This design was run with modified .lib files in place of the original ASAP7 PDK's. Gate delays, capacitances and power were changed (see the excerpt below), so these are not the results of the original ASAP7. The PDK's .lef, .gds and wire RC files are unchanged.

**config.mk**
```make
export PLATFORM = asap7
export DESIGN_NAME = lcd_receiver
export DESIGN_NICKNAME = d
export VERILOG_FILES = /design/src/rtl/lcd_pkg.sv /design/src/rtl/lcd_ddram.sv /design/src/rtl/lcd_receiver.sv
export SDC_FILE = /design/constraint.sdc
export NUM_CORES = 1
export LEC_CHECK = 0
export ABC_AREA = 1
export BUFFER_PORTS_ARGS = -buffer_cell BUFx2_ASAP7_75t_R
export CAP_MARGIN = 40
export CORE_ASPECT_RATIO = 1.5
export CORE_MARGIN = 1
export CORE_UTILIZATION = 57
export CORNER = WC
export CTS_CLUSTER_DIAMETER = 15
export CTS_CLUSTER_SIZE = 14
export DETAILED_ROUTE_END_ITERATION = 10
export PLACE_DENSITY = 0.79
export SETUP_SLACK_MARGIN = 2.0
export SYNTH_ARGS = -nofsm -noshare
export SYNTH_HDL_FRONTEND = slang
export SYNTH_SLANG_ARGS = --single-unit
export WC_NLDM_LIB_FILES = /design/modified/asap7sc7p5t_AO_RVT_SS_nldm_211120.lib /design/modified/asap7sc7p5t_INVBUF_RVT_SS_nldm_220122.lib /design/modified/asap7sc7p5t_OA_RVT_SS_nldm_211120.lib /design/modified/asap7sc7p5t_SIMPLE_RVT_SS_nldm_211120.lib /design/modified/asap7sc7p5t_SEQ_RVT_SS_nldm_220123.lib
```
**constraint.sdc**
```tcl
# times in ps, capacitances in fF
create_clock -name clk -period 269 [get_ports clk]
set_clock_uncertainty 15 [all_clocks]
set_input_delay 40.35 -clock clk [delete_from_list [all_inputs] [get_ports clk]]
set_output_delay 40.35 -clock clk [all_outputs]
set_load 0.5 [all_outputs]
```
**src/rtl/lcd_pkg.sv**
```systemverilog
// Shared constants and instruction decode for the HD44780-style LCD receiver.
package lcd_pkg;

  localparam int DDRAM_DEPTH = 32;
  localparam int ADDR_W      = $clog2(DDRAM_DEPTH);
  localparam int ROW1_BIT    = 6;
  localparam logic [7:0] SPACE = 8'h20;

  localparam logic [7:0] MASK_SET_DDRAM = 8'h80;
  localparam logic [7:0] MASK_FUNC_SET  = 8'h20;
  localparam logic [7:0] MASK_DISPLAY   = 8'h08;
  localparam logic [7:0] MASK_ENTRY     = 8'h04;
  localparam logic [7:0] MASK_HOME      = 8'h02;
  localparam logic [7:0] MASK_CLEAR     = 8'h01;

  // Option bits inside the commands above
  localparam int FUNC_DL_BIT   = 4;
  localparam int DISPLAY_D_BIT = 2;
  localparam int ENTRY_ID_BIT  = 1;
  localparam logic [7:0] SET_DDRAM_BAD = 8'h30;

  typedef enum logic {PH_HIGH, PH_LOW} phase_e;

  typedef enum logic [2:0] {
    OP_NONE, OP_CLEAR, OP_HOME, OP_ENTRY, OP_DISPLAY, OP_FUNC_SET, OP_SET_DDRAM
  } op_e;

  // Highest set bit selects the command; 0x40 and 0x10 commands are not supported.
  function automatic op_e decode_op(input logic [7:0] b);
    op_e op;
    op = OP_NONE;
    if ((b & MASK_SET_DDRAM) != 8'h00)    op = OP_SET_DDRAM;
    else if (b[6])                        op = OP_NONE;
    else if ((b & MASK_FUNC_SET) != 8'h00) op = OP_FUNC_SET;
    else if (b[4])                        op = OP_NONE;
    else if ((b & MASK_DISPLAY) != 8'h00) op = OP_DISPLAY;
    else if ((b & MASK_ENTRY) != 8'h00)   op = OP_ENTRY;
    else if ((b & MASK_HOME) != 8'h00)    op = OP_HOME;
    else if ((b & MASK_CLEAR) != 8'h00)   op = OP_CLEAR;
    return op;
  endfunction

endpackage

```
**src/rtl/lcd_ddram.sv**
```systemverilog
// 32x8 display data RAM: synchronous write, asynchronous read.
module lcd_ddram
  import lcd_pkg::*;
(
  input  logic              clk,
  input  logic              wr_en,
  input  logic [ADDR_W-1:0] wr_addr,
  input  logic [7:0]        wr_data,
  input  logic [ADDR_W-1:0] rd_addr,
  output logic [7:0]        rd_data
);

  logic [7:0] mem [DDRAM_DEPTH];

  always_ff @(posedge clk) begin
    if (wr_en) mem[wr_addr] <= wr_data;
  end

  assign rd_data = mem[rd_addr];

endmodule

```
**src/rtl/lcd_receiver.sv**
```systemverilog
// Device side of an HD44780-style LCD link: captures host nibbles on en falling
// edges, assembles bytes, executes instructions and writes display data.
module lcd_receiver
  import lcd_pkg::*;
(
  input  logic              clk,
  input  logic              reset,
  input  logic              en,
  input  logic              rs,
  input  logic [3:0]        data,
  input  logic [ADDR_W-1:0] rd_addr,
  output logic [7:0]        rd_data,
  output logic              cmd_valid,
  output logic [7:0]        cmd_byte,
  output logic              cmd_rs,
  output logic              four_bit,
  output logic              display_on,
  output logic [ADDR_W-1:0] cursor,
  output logic              busy,
  output logic              err
);

  logic              en_q;
  phase_e            phase;
  logic [3:0]        hi_nib;
  logic              hi_rs;
  logic              inc_mode;
  logic [ADDR_W-1:0] clr_idx;

  logic              capture, take, byte_done, byte_rs, proto_err;
  logic [7:0]        byte_val;
  op_e               op;
  logic              wr_en;
  logic [ADDR_W-1:0] wr_addr;
  logic [7:0]        wr_data;

  assign capture = en_q && !en;
  assign take    = capture && !busy;

  // Byte assembly; in 8-bit mode only the function-set wakeup bytes are legal.
  always_comb begin
    byte_done = 1'b0;
    byte_val  = 8'h00;
    byte_rs   = 1'b0;
    proto_err = 1'b0;
    if (take) begin
      if (!four_bit) begin
        byte_val = {data, 4'h0};
        byte_rs  = rs;
        if (rs || (data != 4'h2 && data != 4'h3)) proto_err = 1'b1;
        else byte_done = 1'b1;
      end else if (phase == PH_LOW) begin
        byte_val = {hi_nib, data};
        byte_rs  = hi_rs;
        if (rs != hi_rs) proto_err = 1'b1;
        else byte_done = 1'b1;
      end
    end
  end

  assign op = decode_op(byte_val);

  // Clear owns the write port while busy; captures are dropped then, so no conflict.
  assign wr_en   = !reset && (busy || (byte_done && byte_rs));
  assign wr_addr = busy ? clr_idx : cursor;
  assign wr_data = busy ? SPACE : byte_val;

  lcd_ddram u_ddram (
    .clk     (clk),
    .wr_en   (wr_en),
    .wr_addr (wr_addr),
    .wr_data (wr_data),
    .rd_addr (rd_addr),
    .rd_data (rd_data)
  );

  always_ff @(posedge clk) begin
    if (reset) begin
      en_q       <= 1'b0;
      phase      <= PH_HIGH;
      hi_nib     <= 4'h0;
      hi_rs      <= 1'b0;
      inc_mode   <= 1'b1;
      clr_idx    <= '0;
      four_bit   <= 1'b0;
      display_on <= 1'b0;
      cursor     <= '0;
      busy       <= 1'b0;
      err        <= 1'b0;
      cmd_valid  <= 1'b0;
      cmd_byte   <= 8'h00;
      cmd_rs     <= 1'b0;
    end else begin
      en_q      <= en;
      cmd_valid <= 1'b0;

      if (busy) begin
        clr_idx <= clr_idx + 1'b1;
        if (clr_idx == ADDR_W'(DDRAM_DEPTH - 1)) busy <= 1'b0;
      end

      if ((capture && busy) || proto_err) err <= 1'b1;

      if (take && four_bit) begin
        phase <= (phase == PH_HIGH) ? PH_LOW : PH_HIGH;
        if (phase == PH_HIGH) begin
          hi_nib <= data;
          hi_rs  <= rs;
        end
      end

      if (byte_done) begin
        cmd_valid <= 1'b1;
        cmd_byte  <= byte_val;
        cmd_rs    <= byte_rs;
        if (!four_bit) begin
          if (data == 4'h2) four_bit <= 1'b1;
          phase <= PH_HIGH;
        end else if (byte_rs) begin
          cursor <= inc_mode ? cursor + 1'b1 : cursor - 1'b1;
        end else begin
          case (op)
            OP_SET_DDRAM: begin
              cursor <= {byte_val[ROW1_BIT], byte_val[3:0]};
              if ((byte_val & SET_DDRAM_BAD) != 8'h00) err <= 1'b1;
            end
            OP_FUNC_SET: if (byte_val[FUNC_DL_BIT]) four_bit <= 1'b0;
            OP_DISPLAY:  display_on <= byte_val[DISPLAY_D_BIT];
            OP_ENTRY:    inc_mode <= byte_val[ENTRY_ID_BIT];
            OP_HOME:     cursor <= '0;
            OP_CLEAR: begin
              busy     <= 1'b1;
              clr_idx  <= '0;
              cursor   <= '0;
              inc_mode <= 1'b1;
            end
            default: ;
          endcase
        end
      end
    end
  end

endmodule

```
**asap7_excerpts/config.mk**
```make
# Excerpt of asap7/config.mk
# A value set with ?= is a default, which the design's own settings replace.
export DONT_USE_CELLS          = *x1p*_ASAP7* *xp*_ASAP7*
export DONT_USE_CELLS          += SDF* ICG*
export MIN_ROUTING_LAYER       ?= M2
export MIN_CLK_ROUTING_LAYER   ?= M4
export MAX_ROUTING_LAYER       ?= M7
```
**asap7_excerpts/tech.lef**
```lef
# Excerpt of asap7/lef/asap7_tech_1x_201209.lef
LAYER M2
  TYPE ROUTING ;
  DIRECTION HORIZONTAL ;
  WIDTH 0.018 ;
  PITCH 0.045 0.036 ;
END M2
LAYER M3
  TYPE ROUTING ;
  DIRECTION VERTICAL ;
  PITCH 0.036 ;
  WIDTH 0.018 ;
END M3
LAYER M4
  TYPE ROUTING ;
  DIRECTION HORIZONTAL ;
  PITCH 0.048 ;
  WIDTH 0.024 ;
END M4
LAYER M5
  TYPE ROUTING ;
  DIRECTION VERTICAL ;
  PITCH 0.048 ;
  WIDTH 0.024 ;
END M5
LAYER M6
  TYPE ROUTING ;
  DIRECTION HORIZONTAL ;
  PITCH 0.064 ;
  WIDTH 0.032 ;
END M6
LAYER M7
  TYPE ROUTING ;
  DIRECTION VERTICAL ;
  PITCH 0.064 ;
  WIDTH 0.032 ;
  TYPE ROUTING ;
  DIRECTION VERTICAL ;
END M7
# Excerpt of asap7/lef/asap7sc7p5t_28_R_1x_220121a.lef
SITE asap7sc7p5t
  CLASS CORE ;
  SIZE 0.054 BY 0.270 ;
END asap7sc7p5t
```
**asap7_excerpts/setRC.tcl**
```tcl
# Excerpt of asap7/setRC.tcl
# Resistance in kohm and capacitance in fF, per um of wire. Final timing uses extracted values instead.
set_layer_rc -layer M2 -resistance 4.62311E-02 -capacitance 1.84542E-01
set_layer_rc -layer M3 -resistance 3.63251E-02 -capacitance 1.53955E-01
set_layer_rc -layer M4 -resistance 2.03083E-02 -capacitance 1.89434E-01
set_layer_rc -layer M5 -resistance 1.93005E-02 -capacitance 1.71593E-01
set_layer_rc -layer M6 -resistance 1.18619E-02 -capacitance 1.76146E-01
set_layer_rc -layer M7 -resistance 1.25311E-02 -capacitance 1.47030E-01
set_wire_rc -signal -resistance 3.23151E-02 -capacitance 1.73323E-01
set_wire_rc -clock -resistance 5.13971E-02 -capacitance 1.44549E-01
```
**asap7_excerpts/modified/cells.lib**
```liberty
/* modified .lib (not the original values) */
/* An excerpt, not the whole library; the values are the modified ones that the flow read. It holds,
   for a selection of cell families, the type with the most instances after synthesis of run 1. Some
   cells of the worst setup path after synthesis of run 1 are included. Delay tables are given for
   some arcs of that path, cut to the rows and columns near its slews and loads. The other tables
   are samples, cut to their first index points. Units and nominal conditions, the same in each
   file, are given once. Other cells, attributes and tables are omitted. */
/* /design/modified/asap7sc7p5t_AO_RVT_SS_nldm_211120.lib (modified) */
library (asap7sc7p5t_AO_RVT_SS_nldm_211120) {
  delay_model : table_lookup;
  capacitive_load_unit (1,ff);
  leakage_power_unit : "1pW";
  time_unit : "1ps";
  voltage_unit : "1V";
  input_threshold_pct_fall : 50;
  input_threshold_pct_rise : 50;
  nom_voltage : 0.63;
  output_threshold_pct_fall : 50;
  output_threshold_pct_rise : 50;
  slew_lower_threshold_pct_fall : 10;
  slew_lower_threshold_pct_rise : 10;
  slew_upper_threshold_pct_fall : 90;
  slew_upper_threshold_pct_rise : 90;
  lu_table_template (delay_template_7x7_x1) {
    variable_1 : input_net_transition;
    variable_2 : total_output_net_capacitance;
  }
  power_lut_template (power_template_7x7_x1) {
    variable_1 : input_transition_time;
    variable_2 : total_output_net_capacitance;
  }
  cell (AOI21x1_ASAP7_75t_R) {
    area : 0.11664;
    leakage_power () {
      value : 5335.87;
    }
    pin (Y) {
      direction : output;
      function : "(!A1 * !B) + (!A2 * !B)";
      max_capacitance : 23.04;
      timing () {
        related_pin : "A2";
        timing_sense : negative_unate;
        timing_type : combinational;
        cell_rise (delay_template_7x7_x1) {
          index_1 ("40, 80, 160");
          index_2 ("0.36, 0.72");
          values ( \
            "9.98065, 11.421", \
            "12.341, 14.1412", \
            "15.2755, 17.7154" \
          );
        }
      }
      internal_power () {
        related_pin : "B";
        when : "(!A1 * !A2)";
        rise_power (power_template_7x7_x1) {
          index_1 ("5, 10, 20");
          index_2 ("0.36, 0.72, 1.44");
          values ( \
            "0.282919, 0.286384, 0.289754", \
            "0.278044, 0.279881, 0.284649", \
            "0.272416, 0.274225, 0.276332" \
          );
        }
      }
    }
    pin (A1) {
      direction : input;
      capacitance : 1.06033;
    }
    pin (A2) {
      direction : input;
      capacitance : 0.911913;
    }
    pin (B) {
      direction : input;
      capacitance : 1.09834;
    }
  }
}
/* /design/modified/asap7sc7p5t_INVBUF_RVT_SS_nldm_220122.lib (modified) */
library (asap7sc7p5t_INVBUF_RVT_SS_nldm_211120) {
  lu_table_template (delay_template_7x7_x1) {
    variable_1 : input_net_transition;
    variable_2 : total_output_net_capacitance;
  }
  power_lut_template (power_template_7x7_x1) {
    variable_1 : input_transition_time;
    variable_2 : total_output_net_capacitance;
  }
  cell (BUFx12f_ASAP7_75t_R) {
    area : 0.26244;
    pin (Y) {
      direction : output;
      function : "A";
      max_capacitance : 368.64;
      timing () {
        related_pin : "A";
        timing_sense : positive_unate;
        timing_type : combinational;
        cell_fall (delay_template_7x7_x1) {
          index_1 ("20, 40, 80");
          index_2 ("5.76, 11.52");
          values ( \
            "15.4014, 17.2463", \
            "19.0298, 20.9169", \
            "24.3097, 26.2982" \
          );
        }
      }
    }
    pin (A) {
      direction : input;
      capacitance : 2.58919;
    }
  }
  cell (BUFx2_ASAP7_75t_R) {
    area : 0.0729;
    leakage_power () {
      value : 4148.98;
    }
    pin (Y) {
      direction : output;
      function : "A";
      max_capacitance : 92.16;
    }
    pin (A) {
      direction : input;
      capacitance : 0.602735;
    }
  }
  cell (INVx1_ASAP7_75t_R) {
    area : 0.04374;
    leakage_power () {
      value : 1499.17;
    }
    pin (Y) {
      direction : output;
      function : "!A";
      max_capacitance : 46.08;
      internal_power () {
        related_pin : "A";
        rise_power (power_template_7x7_x1) {
          index_1 ("5, 10");
          index_2 ("0.72, 1.44");
          values ( \
            "0.0728676, 0.0739925", \
            "0.0707846, 0.0723879" \
          );
        }
      }
    }
    pin (A) {
      direction : input;
      capacitance : 0.694519;
    }
  }
  cell (INVx3_ASAP7_75t_R) {
    area : 0.0729;
    pin (Y) {
      direction : output;
      function : "!A";
      max_capacitance : 92.16;
      timing () {
        related_pin : "A";
        timing_sense : negative_unate;
        timing_type : combinational;
        cell_rise (delay_template_7x7_x1) {
          index_1 ("20, 40, 80, 160");
          index_2 ("2.88, 5.76, 11.52");
          values ( \
            "12.5391, 17.2152, 26.6674", \
            "16.7349, 22.8511, 32.4458", \
            "22.1652, 30.8039, 43.3122", \
            "29.2534, 41.2118, 58.7454" \
          );
        }
      }
    }
    pin (A) {
      direction : input;
      capacitance : 1.9706;
    }
  }
}
/* /design/modified/asap7sc7p5t_OA_RVT_SS_nldm_211120.lib (modified) */
library (asap7sc7p5t_OA_RVT_SS_nldm_211120) {
  lu_table_template (delay_template_7x7_x1) {
    variable_1 : input_net_transition;
    variable_2 : total_output_net_capacitance;
  }
  cell (OA21x2_ASAP7_75t_R) {
    area : 0.10206;
    leakage_power () {
      value : 3518.91;
    }
    pin (Y) {
      direction : output;
      function : "(A1 * B) + (A2 * B)";
      max_capacitance : 92.16;
      timing () {
        related_pin : "A1";
        timing_sense : positive_unate;
        timing_type : combinational;
        cell_rise (delay_template_7x7_x1) {
          index_1 ("5, 10");
          index_2 ("1.44, 2.88");
          values ( \
            "17.2125, 20.5197", \
            "18.0852, 21.397" \
          );
        }
      }
    }
    pin (A1) {
      direction : input;
      capacitance : 0.589956;
    }
    pin (A2) {
      direction : input;
      capacitance : 0.624363;
    }
    pin (B) {
      direction : input;
      capacitance : 0.611349;
    }
  }
}
/* /design/modified/asap7sc7p5t_SIMPLE_RVT_SS_nldm_211120.lib (modified) */
library (asap7sc7p5t_SIMPLE_RVT_SS_nldm_211120) {
  lu_table_template (delay_template_7x7_x1) {
    variable_1 : input_net_transition;
    variable_2 : total_output_net_capacitance;
  }
  cell (AND3x1_ASAP7_75t_R) {
    area : 0.08748;
    leakage_power () {
      value : 3045.76;
    }
    pin (Y) {
      direction : output;
      function : "(A * B * C)";
      max_capacitance : 46.08;
      timing () {
        related_pin : "A";
        timing_sense : positive_unate;
        timing_type : combinational;
        cell_rise (delay_template_7x7_x1) {
          index_1 ("5, 10");
          index_2 ("0.72, 1.44, 2.88");
          values ( \
            "29.1267, 34.4253, 43.6175", \
            "30.2261, 35.4935, 44.712" \
          );
        }
      }
    }
    pin (A) {
      direction : input;
      capacitance : 0.587075;
    }
    pin (B) {
      direction : input;
      capacitance : 0.546912;
    }
    pin (C) {
      direction : input;
      capacitance : 0.546067;
    }
  }
  cell (FAx1_ASAP7_75t_R) {
    area : 0.20412;
    leakage_power () {
      value : 5173.33;
    }
    pin (CON) {
      direction : output;
      function : "(!A * !B) + (!A * !CI) + (!B * !CI)";
      max_capacitance : 46.08;
      timing () {
        related_pin : "A";
        timing_sense : negative_unate;
        timing_type : combinational;
        cell_rise (delay_template_7x7_x1) {
          index_1 ("5, 10");
          index_2 ("0.72, 1.44, 2.88");
          values ( \
            "19.4461, 25.6672, 38.0047", \
            "20.5821, 26.8221, 39.1892" \
          );
        }
      }
    }
    pin (SN) {
      direction : output;
      function : "(A * B * !CI) + (A * !B * CI) + (!A * B * CI) + (!A * !B * !CI)";
      max_capacitance : 46.08;
    }
    pin (A) {
      direction : input;
      capacitance : 1.88319;
    }
    pin (B) {
      direction : input;
      capacitance : 2.06054;
    }
    pin (CI) {
      direction : input;
      capacitance : 1.56363;
    }
  }
  cell (NAND2x1_ASAP7_75t_R) {
    area : 0.08748;
    leakage_power () {
      value : 2050;
    }
    pin (Y) {
      direction : output;
      function : "(!A) + (!B)";
      max_capacitance : 46.08;
    }
    pin (A) {
      direction : input;
      capacitance : 1.11913;
    }
    pin (B) {
      direction : input;
      capacitance : 1.11858;
    }
  }
  cell (NAND2x2_ASAP7_75t_R) {
    area : 0.1458;
    pin (Y) {
      direction : output;
      function : "(!A) + (!B)";
      max_capacitance : 92.16;
      timing () {
        related_pin : "B";
        timing_sense : negative_unate;
        timing_type : combinational;
        cell_rise (delay_template_7x7_x1) {
          index_1 ("5, 10, 20, 40, 80");
          index_2 ("2.88, 5.76, 11.52, 23.04");
          values ( \
            "11.177, 17.2196, 29.1142, 52.7672", \
            "12.2803, 18.2826, 30.2148, 53.884", \
            "14.3974, 20.5412, 32.5033, 56.1894", \
            "18.9296, 25.2703, 37.1647, 60.8255", \
            "25.2811, 33.8216, 46.768, 70.3219" \
          );
        }
      }
    }
    pin (A) {
      direction : input;
      capacitance : 2.16738;
    }
    pin (B) {
      direction : input;
      capacitance : 2.31225;
    }
  }
  cell (NOR2x1_ASAP7_75t_R) {
    area : 0.08748;
    leakage_power () {
      value : 2867.36;
    }
    pin (Y) {
      direction : output;
      function : "(!A * !B)";
      max_capacitance : 46.08;
    }
    pin (A) {
      direction : input;
      capacitance : 0.78037;
    }
    pin (B) {
      direction : input;
      capacitance : 0.793193;
    }
  }
  cell (NOR3x2_ASAP7_75t_R) {
    area : 0.2916;
    pin (Y) {
      direction : output;
      function : "(!A * !B * !C)";
      max_capacitance : 92.16;
      timing () {
        related_pin : "A";
        timing_sense : negative_unate;
        timing_type : combinational;
        cell_fall (delay_template_7x7_x1) {
          index_1 ("5, 10, 20");
          index_2 ("2.88, 5.76, 11.52");
          values ( \
            "11.0159, 15.9754, 25.7101", \
            "12.1802, 17.3027, 27.0661", \
            "14.6964, 19.8008, 29.5866" \
          );
        }
      }
    }
    pin (A) {
      direction : input;
      capacitance : 2.07786;
    }
    pin (B) {
      direction : input;
      capacitance : 2.02254;
    }
    pin (C) {
      direction : input;
      capacitance : 1.85937;
    }
  }
  cell (OR3x1_ASAP7_75t_R) {
    area : 0.08748;
    leakage_power () {
      value : 2908.21;
    }
    pin (Y) {
      direction : output;
      function : "(A) + (B) + (C)";
      max_capacitance : 46.08;
      timing () {
        related_pin : "A";
        timing_sense : positive_unate;
        timing_type : combinational;
        cell_rise (delay_template_7x7_x1) {
          index_1 ("5, 10");
          index_2 ("0.72, 1.44");
          values ( \
            "10.0104, 12.5464", \
            "10.9179, 13.4664" \
          );
        }
      }
    }
    pin (A) {
      direction : input;
      capacitance : 0.549179;
    }
    pin (B) {
      direction : input;
      capacitance : 0.510903;
    }
    pin (C) {
      direction : input;
      capacitance : 0.511424;
    }
  }
  cell (XOR2x2_ASAP7_75t_R) {
    area : 0.16038;
    leakage_power () {
      value : 4904.38;
    }
    pin (Y) {
      direction : output;
      function : "(A * !B) + (!A * B)";
      max_capacitance : 92.16;
      timing () {
        related_pin : "A";
        timing_sense : positive_unate;
        timing_type : combinational;
        when : "!B";
        cell_rise (delay_template_7x7_x1) {
          index_1 ("5, 10, 20");
          index_2 ("1.44, 2.88, 5.76");
          values ( \
            "28.833, 34.1623, 43.3447", \
            "30.1043, 35.4223, 44.5982", \
            "32.2945, 37.6122, 46.7733" \
          );
        }
      }
    }
    pin (A) {
      direction : input;
      capacitance : 0.957398;
    }
    pin (B) {
      direction : input;
      capacitance : 1.01831;
    }
  }
}
/* /design/modified/asap7sc7p5t_SEQ_RVT_SS_nldm_220123.lib (modified) */
library (asap7sc7p5t_SEQ_RVT_SS_nldm_220123) {
  lu_table_template (delay_template_7x7) {
    variable_1 : input_net_transition;
    variable_2 : total_output_net_capacitance;
  }
  power_lut_template (passive_power_template_7x1) {
    variable_1 : input_transition_time;
  }
  cell (DFFHQNx1_ASAP7_75t_R) {
    area : 0.2916;
    leakage_power () {
      value : 4218.64;
    }
    pin (QN) {
      direction : output;
      function : "IQN";
      max_capacitance : 46.08;
      timing () {
        related_pin : "CLK";
        timing_sense : non_unate;
        timing_type : rising_edge;
        cell_fall (delay_template_7x7) {
          index_1 ("5, 10, 20");
          index_2 ("0.72, 1.44, 2.88");
          values ( \
            "35.8505, 40.1708, 46.9713", \
            "36.7932, 41.1113, 47.9186", \
            "38.675, 42.993, 49.7954" \
          );
        }
      }
    }
    pin (CLK) {
      direction : input;
      capacitance : 0.477903;
      internal_power () {
        when : "(!D * !QN)";
        fall_power (passive_power_template_7x1) {
          index_1 ("5, 10, 20");
          values ( \
            "0.550588, 0.548023, 0.543024" \
          );
        }
      }
    }
    pin (D) {
      direction : input;
      capacitance : 0.561457;
    }
    ff (IQN,IQNN) {
      clocked_on : "CLK";
      next_state : "!D";
    }
  }
}
```
Results with the modified .lib:
# [After elaboration in Yosys (flattened, before gate mapping)]
# Memories as Yosys holds them, arrays and structs flattened.
# Index checks and enable logic that the tools add are counted.
[totals] regBits=32 latchBits=0 ram_bits=256 mem_bits_ro=0 output_inout_bits=27 n_memories=1
[op_classes] n_addsub=3 mul=0 div=0 magnitude_cmp=0 eq_ne=11 n_shift=0 n_mux=59 bitwise_logic=2 n_reduce_logical=21
[memory_table] memory="u_ddram.mem" words=32 width=8 rd=1 rd_clocked_by_memory_dff=0 wr=1 line_no="lcd_ddram.sv:13" source="logic [7:0] mem [DDRAM_DEPTH];"
[ops] operator="5-bit two-way mux" n=8
[ops] operator="1-bit two-way mux" n=38
[ops] operator="8-bit two-way mux" n=4
[ops] operator="3-bit two-way mux" n=5
[ops] operator="5-bit by 1-bit adder with 5-bit output, second input constant" n=2
[ops] operator="5-bit one-hot mux with 2 select lines" n=1
[ops] operator="3-bit == test, second input constant" n=3
[ops] operator="4-bit by 2-bit != test with 1-bit output, second input constant" n=2
[ops] operator="4-bit AND reduction" n=2
[ops] operator="8-bit nonzero test" n=1
[ops] operator="1-bit logical AND" n=7
[ops] operator="3-bit by 2-bit == test with 1-bit output, second input constant" n=2
[ops] operator="5-bit == test, second input constant" n=1
[ops] operator="5-bit by 1-bit subtractor with 5-bit output, second input constant" n=1
[ops] operator="4-bit by 2-bit == test with 1-bit output, second input constant" n=1
[ops] operator="2-bit two-way mux" n=2
[ops] operator="3-bit by 1-bit == test with 1-bit output, second input constant" n=1
[ops] operator="1-bit zero test" n=3
[ops] operator="1-bit logical OR" n=3
[ops] operator="3-bit AND reduction" n=1
[ops] operator="3-bit nonzero test" n=1
[ops] operator="1-bit NOT" n=2
[ops] operator="1-bit one-hot mux with 2 select lines" n=1
[ops] operator="2-bit AND reduction" n=1
[ops] operator="3 further kinds" n=3

# [Logic depth before layout (Yosys ltp)]
# Gate-level depths: netlist of run 1.
[logic_depth] word_depth=17 depth_mapped=12

# [Modules after synthesis]
# A second synthesis of run 1 with hierarchy kept.
[hier_totals] hier_cells=1698 hier_area_um2=224.153
[by_module_without_submodules] mod="lcd_ddram" instances=1 cells_per_inst=1446 area_each_um2=194.133 seq_area_each_um2=74.650
[by_module_without_submodules] mod="lcd_receiver" instances=1 cells_per_inst=252 area_each_um2=30.020 seq_area_each_um2=9.331

# [Least setup slack after synthesis of run 1]
# OpenSTA, ideal clock, no wires.
[synth_timing] path_kind="register -> register" start="register busy" end="memory u_ddram.mem[14][0]" setup_ps=14.6 arrival_time_ps=278.8 required_time_ps=239.4 slack_ps=-39.4 stages_incl_launch_ff=12 n_path_buf=1 synth_period_minus_slack_ps=308.4 cell_sequence="DFFHQNx1 BUFx12f INVx8 NOR3x2 NAND2x2 NOR2x2 AO21x2 NAND2x2 AOI211x1 INVx3 NOR2x2 AOI21x1"
[synth_between] elab_chain_len=8 elab_cells_between_ends=12 cone_classes="7 x mux; 5 x reduce/logical"
[synth_rtl] item="start, declared" line_no="lcd_receiver.sv:19" source="output logic busy,"
[synth_rtl] item="start signal, assigned" line_no="lcd_receiver.sv:88" source="busy <= 1'b0;"
[synth_rtl] item="start signal, assigned" line_no="lcd_receiver.sv:99" source="if (clr_idx == ADDR_W'(DDRAM_DEPTH - 1)) busy <= 1'b0;"
[synth_rtl] item="start signal, assigned" line_no="lcd_receiver.sv:132" source="busy <= 1'b1;"
[synth_rtl] item="1-bit zero test" line_no="lcd_receiver.sv:38" source="assign take = capture && !busy;"
[synth_rtl] item="1-bit logical AND" line_no="lcd_receiver.sv:38"
[synth_rtl] item="1-bit two-way mux" line_no="lcd_receiver.sv:46" source="if (take) begin"
[synth_rtl] item="1-bit logical AND" line_no="lcd_receiver.sv:64" source="assign wr_en = !reset && (busy || (byte_done && byte_rs));"
[synth_rtl] item="1-bit logical OR" line_no="lcd_receiver.sv:64"
[synth_rtl] item="1-bit logical AND" line_no="lcd_receiver.sv:64"
[synth_rtl] item="1-bit two-way mux" line_no="lcd_ddram.sv:16" source="if (wr_en) mem[wr_addr] <= wr_data;"
[synth_rtl] item="1-bit two-way mux (implied by the code)" line_no="lcd_ddram.sv:16"
[synth_rtl] item="end, declared" line_no="lcd_ddram.sv:13"
# Parallel ways exist; a longest one is shown, timed or not.

# [Worst setup path in the final report of run 1]
[layout_timing] start="register busy" end="memory u_ddram.mem[18][5]"
# Same word-level chain as after synthesis.

# [The excerpt's cells in the synthesized netlist of run 1]
[synth_cells_by_type] cell="AOI21x1" n=544 total_area_um2=63.452
[synth_cells_by_type] cell="INVx1" n=308 total_area_um2=13.472
[synth_cells_by_type] cell="DFFHQNx1" n=288 total_area_um2=83.981
[synth_cells_by_type] cell="BUFx2" n=142 total_area_um2=10.352
[synth_cells_by_type] cell="OA21x2" n=91 total_area_um2=9.287
[synth_cells_by_type] cell="NAND2x1" n=83 total_area_um2=7.261
[synth_cells_by_type] cell="NOR2x1" n=35 total_area_um2=3.062
[synth_cells_by_type] cell="OR3x1" n=28 total_area_um2=2.449
[synth_cells_by_type] cell="NOR3x2" n=21 total_area_um2=6.124
[synth_cells_by_type] cell="AND3x1" n=8 total_area_um2=0.700
[synth_cells_by_type] cell="XOR2x2" n=4 total_area_um2=0.642
[synth_cells_by_type] cell="FAx1" n=2 total_area_um2=0.408
[synth_cells_by_type] cell="NAND2x2" n=2 total_area_um2=0.292
[synth_cells_by_type] cell="BUFx12f" n=1 total_area_um2=0.262
[synth_cells_by_type] cell="INVx3" n=1 total_area_um2=0.073
[synth_cells_by_type] cell="types not in the excerpt (20)" n=303 total_area_um2=31.085
[synth_cells_by_type] cell="all cells" n=1861 total_area_um2=232.901

# [Worst setup path after synthesis of run 1, arc by arc]
# OpenSTA, ideal clock, no wires.
[synth_path_start] path_kind="register -> register" launch_clk_at_ps=0.0
[synth_arcs] cell="DFFHQNx1" pins="CLK -> QN" edges="rise -> fall" input_slew_ps=0.0 output_load_fF=2.59 cell_delay_ps=44.6
[synth_arcs] cell="BUFx12f" pins="A -> Y" edges="fall -> fall" input_slew_ps=27.0 output_load_fF=10.86 cell_delay_ps=18.3
[synth_arcs] cell="INVx8" pins="A -> Y" edges="fall -> rise" input_slew_ps=9.3 output_load_fF=3.95 cell_delay_ps=7.2
[synth_arcs] cell="NOR3x2" pins="A -> Y" edges="rise -> fall" input_slew_ps=8.0 output_load_fF=8.00 cell_delay_ps=20.6
[synth_arcs] cell="NAND2x2" pins="B -> Y" edges="fall -> rise" input_slew_ps=37.9 output_load_fF=4.04 cell_delay_ps=21.0
[synth_arcs] cell="NOR2x2" pins="B -> Y" edges="rise -> fall" input_slew_ps=28.5 output_load_fF=2.36 cell_delay_ps=14.2
[synth_arcs] cell="AO21x2" pins="B -> Y" edges="fall -> fall" input_slew_ps=14.9 output_load_fF=4.38 cell_delay_ps=25.4
[synth_arcs] cell="NAND2x2" pins="B -> Y" edges="fall -> rise" input_slew_ps=16.1 output_load_fF=7.94 cell_delay_ps=24.2
[synth_arcs] cell="AOI211x1" pins="A1 -> Y" edges="rise -> fall" input_slew_ps=44.9 output_load_fF=6.81 cell_delay_ps=42.2
[synth_arcs] cell="INVx3" pins="A -> Y" edges="fall -> rise" input_slew_ps=71.0 output_load_fF=4.80 cell_delay_ps=26.3
[synth_arcs] cell="NOR2x2" pins="B -> Y" edges="rise -> fall" input_slew_ps=31.7 output_load_fF=7.28 cell_delay_ps=23.9
[synth_arcs] cell="AOI21x1" pins="A2 -> Y" edges="fall -> rise" input_slew_ps=40.0 output_load_fF=0.56 cell_delay_ps=10.8
[synth_capture] arrival_time_ps=278.8 required_time_ps=239.4 slack_ps=-39.4

Results with the modified .lib:
==> flow_metrics.env, run 1 <==
export IMPL_outcome="finished with violations"
export IMPL_violations="setup timing"
export IMPL_layout_drive_gt1_share_pct=25.56
export IMPL_syn_area_um2=232.9
export IMPL_die_area_um2=495.1
export IMPL_antenna_cells=0
export IMPL_clock_sinks=288
export IMPL_rows=91
export IMPL_io_pins=40
export IMPL_via_per_inst=7.620
export IMPL_hold_slack_ps=2.623
export IMPL_cap_violations=0
export IMPL_p_comb_share_pct=7.8
export IMPL_p_switching_mw=0.4705
export IMPL_clk_latency_ps=71
export IMPL_htreeDepth=1
export IMPL_cp_arrival_ps=325
export IMPL_total_power_mw=2.373
export IMPL_port_buffers=39
export IMPL_swShare_pct=19.83
export IMPL_hold_path_end="hi_rs"
export IMPL_grt_first_pass_wirelength_um=8129
export IMPL_wl_m3_um=2942
export IMPL_first_iter_violations=304
export IMPL_finalCriticalPeriod_ps=286.6
export IMPL_ys_seq_area_share_pct=36.06
export IMPL_relSlewSlack_pct=53.85
export IMPL_vdd_drop_max_mv=7.619
export IMPL_path_max_fanout=8
export IMPL_crit_required_ps=307
export IMPL_setup_viol=241
export IMPL_dr_pass1_iters=4
export IMPL_die_w_um=18.50
export IMPL_drc=0
export IMPL_worst_slew_pin_slew_ps=147.7
export IMPL_hold_path_depth=3
export IMPL_core_area_um2=404.7
export IMPL_gp_congestion=0.5947
export IMPL_cts_tree="built"
export IMPL_fmax_ghz=3.489
export IMPL_vias=16770
export IMPL_clkTransAtPathRegs_ps=11
export IMPL_synthAdderAreaFrac_pct=0.1753
export IMPL_netlist_instances=1861
export IMPL_powerDensity_nw_per_um2=8971
export IMPL_m4_length_um=572
export IMPL_synth_top_area_cell="DFFHQNx1"
export IMPL_dp_cells=2113
export IMPL_rsz0062_at_grt="true"
export IMPL_drt_m2_wl_um=1639
export IMPL_rr_endpoint="u_ddram.mem[18][5]"
export IMPL_setup_ws_ps=-17.64
export IMPL_r2r_cells=13
export IMPL_seq_power_share_pct=52.4
export IMPL_crit_path_cell_trace="BUFx6f, INVx8, NOR3x2, NAND2x2, NOR2x2, AO21x2, NAND2x2, AOI21x1, INVx3, BUFx6f, BUFx12f, NOR3x2, AOI21x1"
export IMPL_cts_root_buf="BUFx8"
export IMPL_clkPwrFrac_pct=39.9
export IMPL_grt_pass1_vias=15600
export IMPL_crit_type="flop to flop"
export IMPL_max_stage_delay_ps=48
export IMPL_synth_cell_types=35
export IMPL_synth_area_top_cells="DFFHQNx1 (36%), AOI21x1 (27%), AO21x1 (6.9%)"
export IMPL_final_cell_mix="AOI21x1 (544), DFFHQNx1 (288), INVx1 (269), AO21x1 (180), BUFx2 (156)"
export IMPL_ff2ff_setup_slack_ps=-18
export IMPL_syn2layout_area_growth_pct=13.57
export IMPL_slew_violations=0
export IMPL_layout_commonest_cell="AOI21x1"
export IMPL_grt_max_degree=49
export IMPL_initial_core_util_pct=57.55
export IMPL_wire_per_inst_um=2.374
export IMPL_critPathSlowestCell="DFFHQNx1"
export IMPL_wirelength_um=5225
export IMPL_cts_inserted_buffers=24
export IMPL_synth_compound_area_share_pct=42.52
export IMPL_yosys_area_share_simple_pct=10.03
export IMPL_reg2reg_from="busy"
export IMPL_p_int_mw=1.895
export IMPL_synth_comb_area_leader="compound AO/OA/AOI/OAI gates"
export IMPL_synth_top_area_share_pct=36.06
export IMPL_overflow=0
export IMPL_crit_path_end_kind="flop"
export IMPL_period_share_pct=106.6
export IMPL_leakage_nw=7687
export IMPL_synth_warnings=1
export IMPL_antenna_left=0
export IMPL_finalHoldViolCount=0
export IMPL_fp_dieH_um=26.76
export IMPL_syn_nets=1876
export IMPL_dp_hpwl_um=3619
export IMPL_min_delay_start="rs"
export IMPL_synth_xor_area_share_pct=0.4820
export IMPL_ys_ff_latch=288
export IMPL_avgSynthCellArea_um2=0.1251
export IMPL_clockBufferDepth=3
export IMPL_layoutNonFillerInstCount=2201
export IMPL_setup_tns_ps=-2152
export IMPL_grtUsageTotal_pct=12.73
export IMPL_start_kind="flop"
export IMPL_hp_class="input pin to flop"
export IMPL_layout_nets=2034
## cell families after synthesis
group                    count (synthesis)
XOR/XNOR                                 7
AO/OA/AOI/OAI                          898
adder cells (fa/ha/maj)                  2
buffers and inverters                  462
AND/OR/NAND/NOR                        204
flip-flops                             288
## area by class of cell
| type | instances | area [um^2] |
|---|---|---|
| fill | 1937 | 140.2 |
| multi-input combinational | 1111 | 125.0 |
| sequential | 288 | 83.98 |
| timing repair buffer | 278 | 27.70 |
| inverter | 316 | 14.81 |
| clock buffer | 25 | 7.582 |
| tap | 182 | 5.307 |
| clock inverter | 1 | 0.08748 |
## worst max-delay path: cells and delay by family, from the launching register on
family / cells / cell delay, ps
flip-flops: 1 / 48
AO/OA/AOI/OAI: 3 / 46
buffers and inverters: 5 / 73
AND/OR/NAND/NOR: 5 / 79
## Yosys cell counts, drive strengths merged
cell and number:
AND2 4, AND3 8, AO21 184, AO22 6, AO32 28, AOI21 544, AOI211 11, AOI22 8
BUF 146, DFFHQN 288, FA 2, INV 316, NAND2 85, NAND3 2, NOR2 47, NOR3 24
OA21 91, OA211 5, OAI21 21, OR2 3, OR3 28, OR4 3, XNOR2 3, XOR2 4
## worst max-delay path by stage
stage,start,endpoint,slack (ps),cells after the start
finish,busy,u_ddram.mem[18][5],-18,13
global placement,rs,u_ddram.mem[13][2],-5,10
floorplan,busy,u_ddram.mem[12][0],-39,11
global route,busy,u_ddram.mem[18][5],-25,13
detailed placement,rs,u_ddram.mem[23][2],-6,10
CTS,u_ddram.mem[21][6],rd_data[6],-18,7
## timing repair
action / 4_1_cts / 5_1_grt
resized for setup: 52 / 48
setup buffers: 28 / 24
setup endpoints to repair: 263 / 277
endpoints found under the hold margin: 4 / 2
pin swaps: 108 / 96
cloned: 2 / 2
hold buffers: 5 / 1
## stage by stage
| step | setup slack (ps) | instance area [um^2] | util [%] |
|---|---|---|---|
| after detailed placement | -6.094 | 249.0 | 61.53 |
| after floorplan | -38.78 | 233.7 | - |
| after CTS | -18.27 | 260.7 | 64.41 |
| after global routing | -25.14 | 264.5 | 65.36 |
| final | -17.64 | 264.5 | 65.36 |
| after global placement | -4.973 | 249.0 | 61.53 |
## sequential cells by signal, summed over array words and instances, names as in the netlist
signal       flops
busy             1
clr_idx          5
cmd_byte         8
cmd_rs           1
cmd_valid        1
cursor           5
display_on       1
en_q             1
err              1
four_bit         1
hi_nib           4
hi_rs            1
inc_mode         1
phase            1
u_ddram.mem    256
## power groups by stage
stage	clock (mW)	combinational [mW]	sequential [mW]
after floorplan	0	0.128	1.26
after global placement	0	0.174	1.26
after detailed placement	0	0.175	1.26
after CTS	0.947	0.179	1.24
after global routing	0.976	0.190	1.24
final	0.947	0.184	1.24
## routing by layer
metal,share of wire [%],global-route usage (%)
M5,1.4,1.984
M7,0,0
M3,56,29.90
M6,0,0
M2,31,27.14
M4,11,1.850
(Power assumes the default switching activity.)
==> inputs of run 2 (changes only) <==
- ABC_AREA: 1 -> unset
- CORE_ASPECT_RATIO: 1.5 -> 1.75
- SETUP_SLACK_MARGIN: 2.0 -> 5.0
Results with the modified .lib:
==> run 2 against run 1 <==
  * The flow still finishes with violations (setup timing)
  * Setup slack lost 33 ps
  * Wire length grew 6.3%
  * Power grew 11%
  * Non-clock buffer count grew 89
  * Critical endpoint is now rd_data[0]
  * Largest power group unchanged
==> flow_metrics.env, run 2 <==
export IMPL_wire_per_inst_um=2.590
export IMPL_antenna_cells=0
export IMPL_hold_path_end="en_q"
export IMPL_seq_power_share_pct=50.1
export IMPL_cp_arrival_ps=264
export IMPL_clock_sinks=288
export IMPL_synth_commonest_cells="NAND2x1 (332), DFFHQNx1 (288), OA21x2 (213)"
export IMPL_setup_ws_ps=-50.79
export IMPL_hold_slack_ps=4.098
export IMPL_netlist_instances=1703
export IMPL_htreeDepth=1
export IMPL_ys_ff_latch=288
export IMPL_total_power_mw=2.629
export IMPL_dp_slack_ps=-27.03
export IMPL_synth_top_area_share_pct=39.09
export IMPL_dr_pass1_iters=4
export IMPL_reg2reg_from="four_bit"
export IMPL_start_kind="flop"
export IMPL_antenna_left=0
export IMPL_slew_violations=0
export IMPL_die_area_um2=461.6
export IMPL_die_w_um=16.68
export IMPL_hp_class="input pin to flop"
export IMPL_hold_path_depth=3
export IMPL_seq_area_um2=84.01
export IMPL_syn2layout_area_growth_pct=25.34
export IMPL_finalCriticalPeriod_ps=319.8
export IMPL_layout_nets=1964
export IMPL_regMostFlops="u_ddram.mem"
export IMPL_path_max_fanout=2
export IMPL_overflow=0
export IMPL_drc=0
export IMPL_period_share_pct=118.9
export IMPL_dp_hpwl_um=3573
export IMPL_io_pins=40
export IMPL_violations="setup timing"
export IMPL_synth_top_area_cell="DFFHQNx1"
export IMPL_largest_reg_flops=256
export IMPL_syn_area_um2=214.8
export IMPL_wl_m3_um=3118
export IMPL_vdd_drop_max_mv=4.842
export IMPL_via_per_inst=7.638
export IMPL_crit_path_end_kind="output pin"
export IMPL_grt_pass1_vias=14940
export IMPL_cap_violations=0
export IMPL_m4_length_um=564
export IMPL_p_int_mw=2.052
export IMPL_clkPwrFrac_pct=37.6
export IMPL_ys_seq_area_share_pct=39.09
export IMPL_multiInputGateArea_um2=126.4
export IMPL_grtUsageTotal_pct=13.66
export IMPL_synth_area_top_cells="DFFHQNx1 (39%), NAND2x1 (14%), OA21x2 (10%)"
export IMPL_top_layer="M5"
export IMPL_grt_max_degree=41
export IMPL_port_buffers=39
export IMPL_p_switching_mw=0.5700
export IMPL_place_area_um2=233.4
export IMPL_swShare_pct=21.68
export IMPL_initial_core_util_pct=57.84
export IMPL_post_route_util_pct=72.49
export IMPL_min_delay_start="en"
export IMPL_cts_inserted_buffers=24
export IMPL_yosysMostFrequentCell="NAND2x1"
export IMPL_synth_cell_types=37
export IMPL_drt_m2_wl_um=1565
export IMPL_p_comb_share_pct=12.3
export IMPL_core_area_um2=371.4
export IMPL_first_iter_violations=396
export IMPL_layout_commonest_cell="DFFHQNx1"
export IMPL_fmax_ghz=3.127
export IMPL_nFillCells=1499
export IMPL_rsz0062_at_grt="true"
export IMPL_vias=16380
export IMPL_synth_ff_type="DFFHQNx1"
export IMPL_fin_area_um2=269.2
export IMPL_rr_endpoint="u_ddram.mem[18][1]"
export IMPL_ff2ff_setup_slack_ps=-13
export IMPL_finalHoldViolCount=0
export IMPL_clk_latency_ps=71
export IMPL_async_reset_ff_share_pct=0
export IMPL_grt_first_pass_wirelength_um=7995
export IMPL_layout_drive_gt1_share_pct=54.42
export IMPL_powerDensity_nw_per_um2=9764
export IMPL_relSlewSlack_pct=54.92
export IMPL_rows=94
export IMPL_cts_tree="built"
export IMPL_synth_warnings=1
export IMPL_clkTransAtPathRegs_ps=12
export IMPL_crit_type="flop to output pin"
export IMPL_avgSynthCellArea_um2=0.1261
export IMPL_wirelength_um=5556
export IMPL_final_cell_mix="DFFHQNx1 (286), OA21x2 (213), BUFx2 (187), NAND2x2 (175), INVx1 (159)"
export IMPL_leakage_nw=6914
export IMPL_cts_root_buf="BUFx8"
export IMPL_crit_required_ps=214
export IMPL_fp_dieH_um=27.68
export IMPL_worst_slew_pin_slew_ps=144.3
export IMPL_outcome="finished with violations"
export IMPL_r2r_cells=9
export IMPL_top_regs="u_ddram.mem: 256 flops, cmd_byte: 8 flops"
export IMPL_gp_congestion=0.5838
export IMPL_syn_nets=1718
export IMPL_clockBufferDepth=3
export IMPL_setup_viol=243
run 2: worst max path at each step:
| stage | from | to | cells after the start |
|---|---|---|---|
| after floorplan | inc_mode | cursor[3] | 8 |
| after global placement | rd_addr[0] | rd_data[6] | 9 |
| final | u_ddram.mem[3][0] | rd_data[0] | 7 |
| after CTS | u_ddram.mem[26][7] | rd_data[7] | 7 |
| after detailed placement | rd_addr[1] | rd_data[7] | 9 |
| after global routing | u_ddram.mem[3][0] | rd_data[0] | 7 |
run 2: final cells by class:
cell class	instances	area share (%)
Inverter	167	2.773
Multi-Input combinational cell	1101	46.94
Clock inverter	1	0.03249
Timing Repair Buffer	367	13.99
Sequential cell	288	31.20
Tap cell	188	2.036
Clock buffer	33	3.032
run 2: what timing repair did:
item                                    in CTS  in global routing
pin swaps                                   60                 38
hold endpoints to repair                     5                  1
hold buffers                                 4                  1
setup buffers                               60                 49
endpoints found under the setup margin     253                287
cloned                                      22                  3
resized for setup                          274                104
run 2: power groups by stage:
stage	logic [mW]	registers [mW]	clock network, mW
after global routing	0.333	1.32	1.01
after floorplan	0.234	1.33	0
after detailed placement	0.272	1.33	0
final	0.324	1.32	0.989
after CTS	0.303	1.32	0.982
after global placement	0.270	1.33	0
run 2: kinds of logic after synthesis:
family | synth area share, %
buf+inv | 9.054
compound gates | 27.15
fa+ha+maj | 0.1900
simple gates | 24.13
flops | 39.09
xor+xnor | 0.3801
run 2: stage by stage:
step	std cells	TNS (ps)
floorplan	1703	-707.2
global placement	1977	-558.4
detailed placement	1977	-661.8
CTS	2097	-1668
global route	2145	-2741
finish	2145	-2025
run 2: per-layer routing:
layer | vias up | global-route usage, %
M6 | 0 | 0
M5 | 0 | 4.766
M1 | 6171 | -
M2 | 8994 | 25.60
M3 | 1057 | 33.09
M7 | - | 0
M4 | 161 | 1.972
run 2: critical path, cell delays in order, from the launching register on:
cell,delay (ps)
DFFHQNx1,50
NAND2x1,11
OA211x2,29
OR3x1,23
AND3x1,28
AO21x1,18
OA21x2,20
BUFx3,14
==> inputs of run 3 (changes only) <==
- CORE_UTILIZATION: 57 -> 50
- PLACE_DENSITY: 0.79 -> 0.71
Results with the modified .lib:
==> run 3 against run 2 <==
  * The run still ends with setup timing unresolved
  * Critical endpoint is now rd_data[6]
  * Critical path depth stayed put
  * Non-clock buffer count decreased by 18
  * Largest cell class unchanged
  * Final area fell by 1.6%
  * Power shrank 0.18%
  * Final cell count up 0.23%
  * Clock-buffer cell count unchanged
==> flow_metrics.env, run 3 (synthesized netlist as in run 2, its figures left out) <==
export IMPL_antenna_cells=0
export IMPL_overflow=0
export IMPL_setup_ws_ps=-52.88
export IMPL_start_kind="flop"
export IMPL_min_delay_start="data[0]"
export IMPL_grtUsagem2_pct=22.70
export IMPL_finalCriticalPeriod_ps=321.9
export IMPL_slew_violations=0
export IMPL_drc=0
export IMPL_port_buffers=39
export IMPL_cap_violations=0
export IMPL_grt_pass1_vias=15250
export IMPL_grt_first_pass_wirelength_um=8307
export IMPL_vias=16280
export IMPL_top_usage_layer="M3"
export IMPL_finalHoldViolCount=0
export IMPL_top_regs="u_ddram.mem: 256 flops, cmd_byte: 8 flops"
export IMPL_reg2reg_from="busy"
export IMPL_layoutNonFillerInstCount=2150
export IMPL_powerDensity_nw_per_um2=9901
export IMPL_gp_congestion=0.6116
export IMPL_p_int_mw=2.050
export IMPL_nFillCells=2023
export IMPL_worst_slew_pin_slew_ps=128.2
export IMPL_r2r_cells=9
export IMPL_antenna_left=0
export IMPL_core_area_um2=425.6
export IMPL_grt_use_m3_pct=31.84
export IMPL_clock_sinks=288
export IMPL_clkPwrFrac_pct=37.6
export IMPL_seq_power_share_pct=50.2
export IMPL_first_iter_violations=320
export IMPL_p_switching_mw=0.5674
export IMPL_largest_reg_flops=256
export IMPL_multiInputGateArea_um2=123.8
export IMPL_syn2layout_area_growth_pct=23.38
export IMPL_final_cell_mix="DFFHQNx1 (286), OA21x2 (213), NAND2x1 (192), BUFx2 (177), INVx1 (160)"
export IMPL_crit_type="flop to output pin"
export IMPL_dp_cells=1979
export IMPL_die_w_um=17.67
export IMPL_hp_class="input pin to flop"
export IMPL_layout_drive_gt1_share_pct=50.67
export IMPL_vdd_drop_max_mv=6.636
export IMPL_cts_root_buf="BUFx8"
export IMPL_hold_slack_ps=2.278
export IMPL_regMostFlops="u_ddram.mem"
export IMPL_dp_hpwl_um=3701
export IMPL_fp_dieH_um=29.42
export IMPL_clkTransAtPathRegs_ps=11
export IMPL_io_pins=40
export IMPL_p_comb_share_pct=12.2
export IMPL_layout_commonest_cell="DFFHQNx1"
export IMPL_ff2ff_setup_slack_ps=-25
export IMPL_outcome="finished with violations"
export IMPL_rsz0062_at_grt="true"
export IMPL_grtUsageTotal_pct=12.96
export IMPL_htreeDepth=1
export IMPL_rr_endpoint="u_ddram.mem[6][2]"
export IMPL_period_share_pct=119.7
export IMPL_cts_inserted_buffers=24
export IMPL_crit_required_ps=214
export IMPL_grt_use_m4_pct=2.480
export IMPL_initial_core_util_pct=50.48
export IMPL_wire_per_inst_um=2.651
export IMPL_setup_viol=270
export IMPL_crit_path_end_kind="output pin"
export IMPL_cts_tree="built"
export IMPL_path_max_fanout=2
export IMPL_clk_latency_ps=72
export IMPL_relSlewSlack_pct=59.95
export IMPL_hold_path_end="four_bit"
export IMPL_seq_area_um2=84.01
export IMPL_clockBufferDepth=3
export IMPL_fmax_ghz=3.107
export IMPL_cp_arrival_ps=267
export IMPL_die_area_um2=519.8
export IMPL_violations="setup timing"
export IMPL_via_per_inst=7.572
export IMPL_dr_pass1_iters=4
export IMPL_hold_path_depth=4
export IMPL_wirelength_um=5700
export IMPL_swShare_pct=21.62
export IMPL_rows=101
export IMPL_layout_nets=1955
export IMPL_grt_max_degree=37
export IMPL_leakage_nw=6710
-- run 3: worst max-delay path by stage --
stage,startpoint,endpoint,slack (ps),cells past startpoint
after detailed placement,rd_addr[1],rd_data[6],-23,9
final,u_ddram.mem[30][6],rd_data[6],-53,7
after global placement,rd_addr[0],rd_data[1],-26,9
after floorplan,inc_mode,cursor[3],-22,8
after CTS,u_ddram.mem[31][1],rd_data[1],-54,7
after global routing,u_ddram.mem[16][1],rd_data[1],-57,7
-- run 3: what timing repair did --
action,4_1_cts,5_1_grt
setup endpoints to repair,284,285
hold buffers,6,0
gates resized for setup,251,33
hold endpoints to repair,5,0
setup buffers,74,31
pin swaps,69,27
gates cloned,27,3
-- run 3: stage by stage --
step	setup TNS (ps)	power [mW]	utilization [%]	area (um^2)	setup slack (ps)
2_1_floorplan	-707.2	1.562	-	223.0	-22.46
3_3_place_gp	-2835	1.609	54.54	232.1	-25.57
3_5_place_dp	-2988	1.611	54.54	232.1	-23.43
4_1_cts	-4227	2.613	61.38	261.2	-53.91
5_1_grt	-3935	2.662	62.28	265.1	-56.89
6_report	-3702	2.624	62.28	265.1	-52.88
-- run 3: critical path, stage by stage (launching register included) --
cell and delay (ps):
DFFHQNx1 48, NAND2x1 10, OA211x2 29, OR3x1 23
AND3x2 29, OR3x1 24, OA21x2 15, BUFx2 15
-- run 3: cell type report --
class	instances	share of cell area, %
clock inverter	1	0.03301
timing repair buffer	349	13.46
multi-input combinational	1110	46.71
inverter	167	2.805
sequential	288	31.70
tap	202	2.222
clock buffer	33	3.080
-- run 3: metal layers --
| layer | vias up | wire length [um] |
|---|---|---|
| M6 | 0 | 2 |
| M1 | 6182 | - |
| M3 | 915 | 3318 |
| M7 | - | 0 |
| M2 | 9020 | 1601 |
| M5 | 2 | 305 |
| M4 | 161 | 473 |
-- run 3: power by group through the flow --
| stage | combinational [mW] | clock, mW | sequential, mW |
|---|---|---|---|
| global route | 0.330 | 1.01 | 1.32 |
| floorplan | 0.234 | 0 | 1.33 |
| CTS | 0.308 | 0.986 | 1.32 |
| finish | 0.320 | 0.987 | 1.32 |
| global placement | 0.279 | 0 | 1.33 |
| detailed placement | 0.280 | 0 | 1.33 |
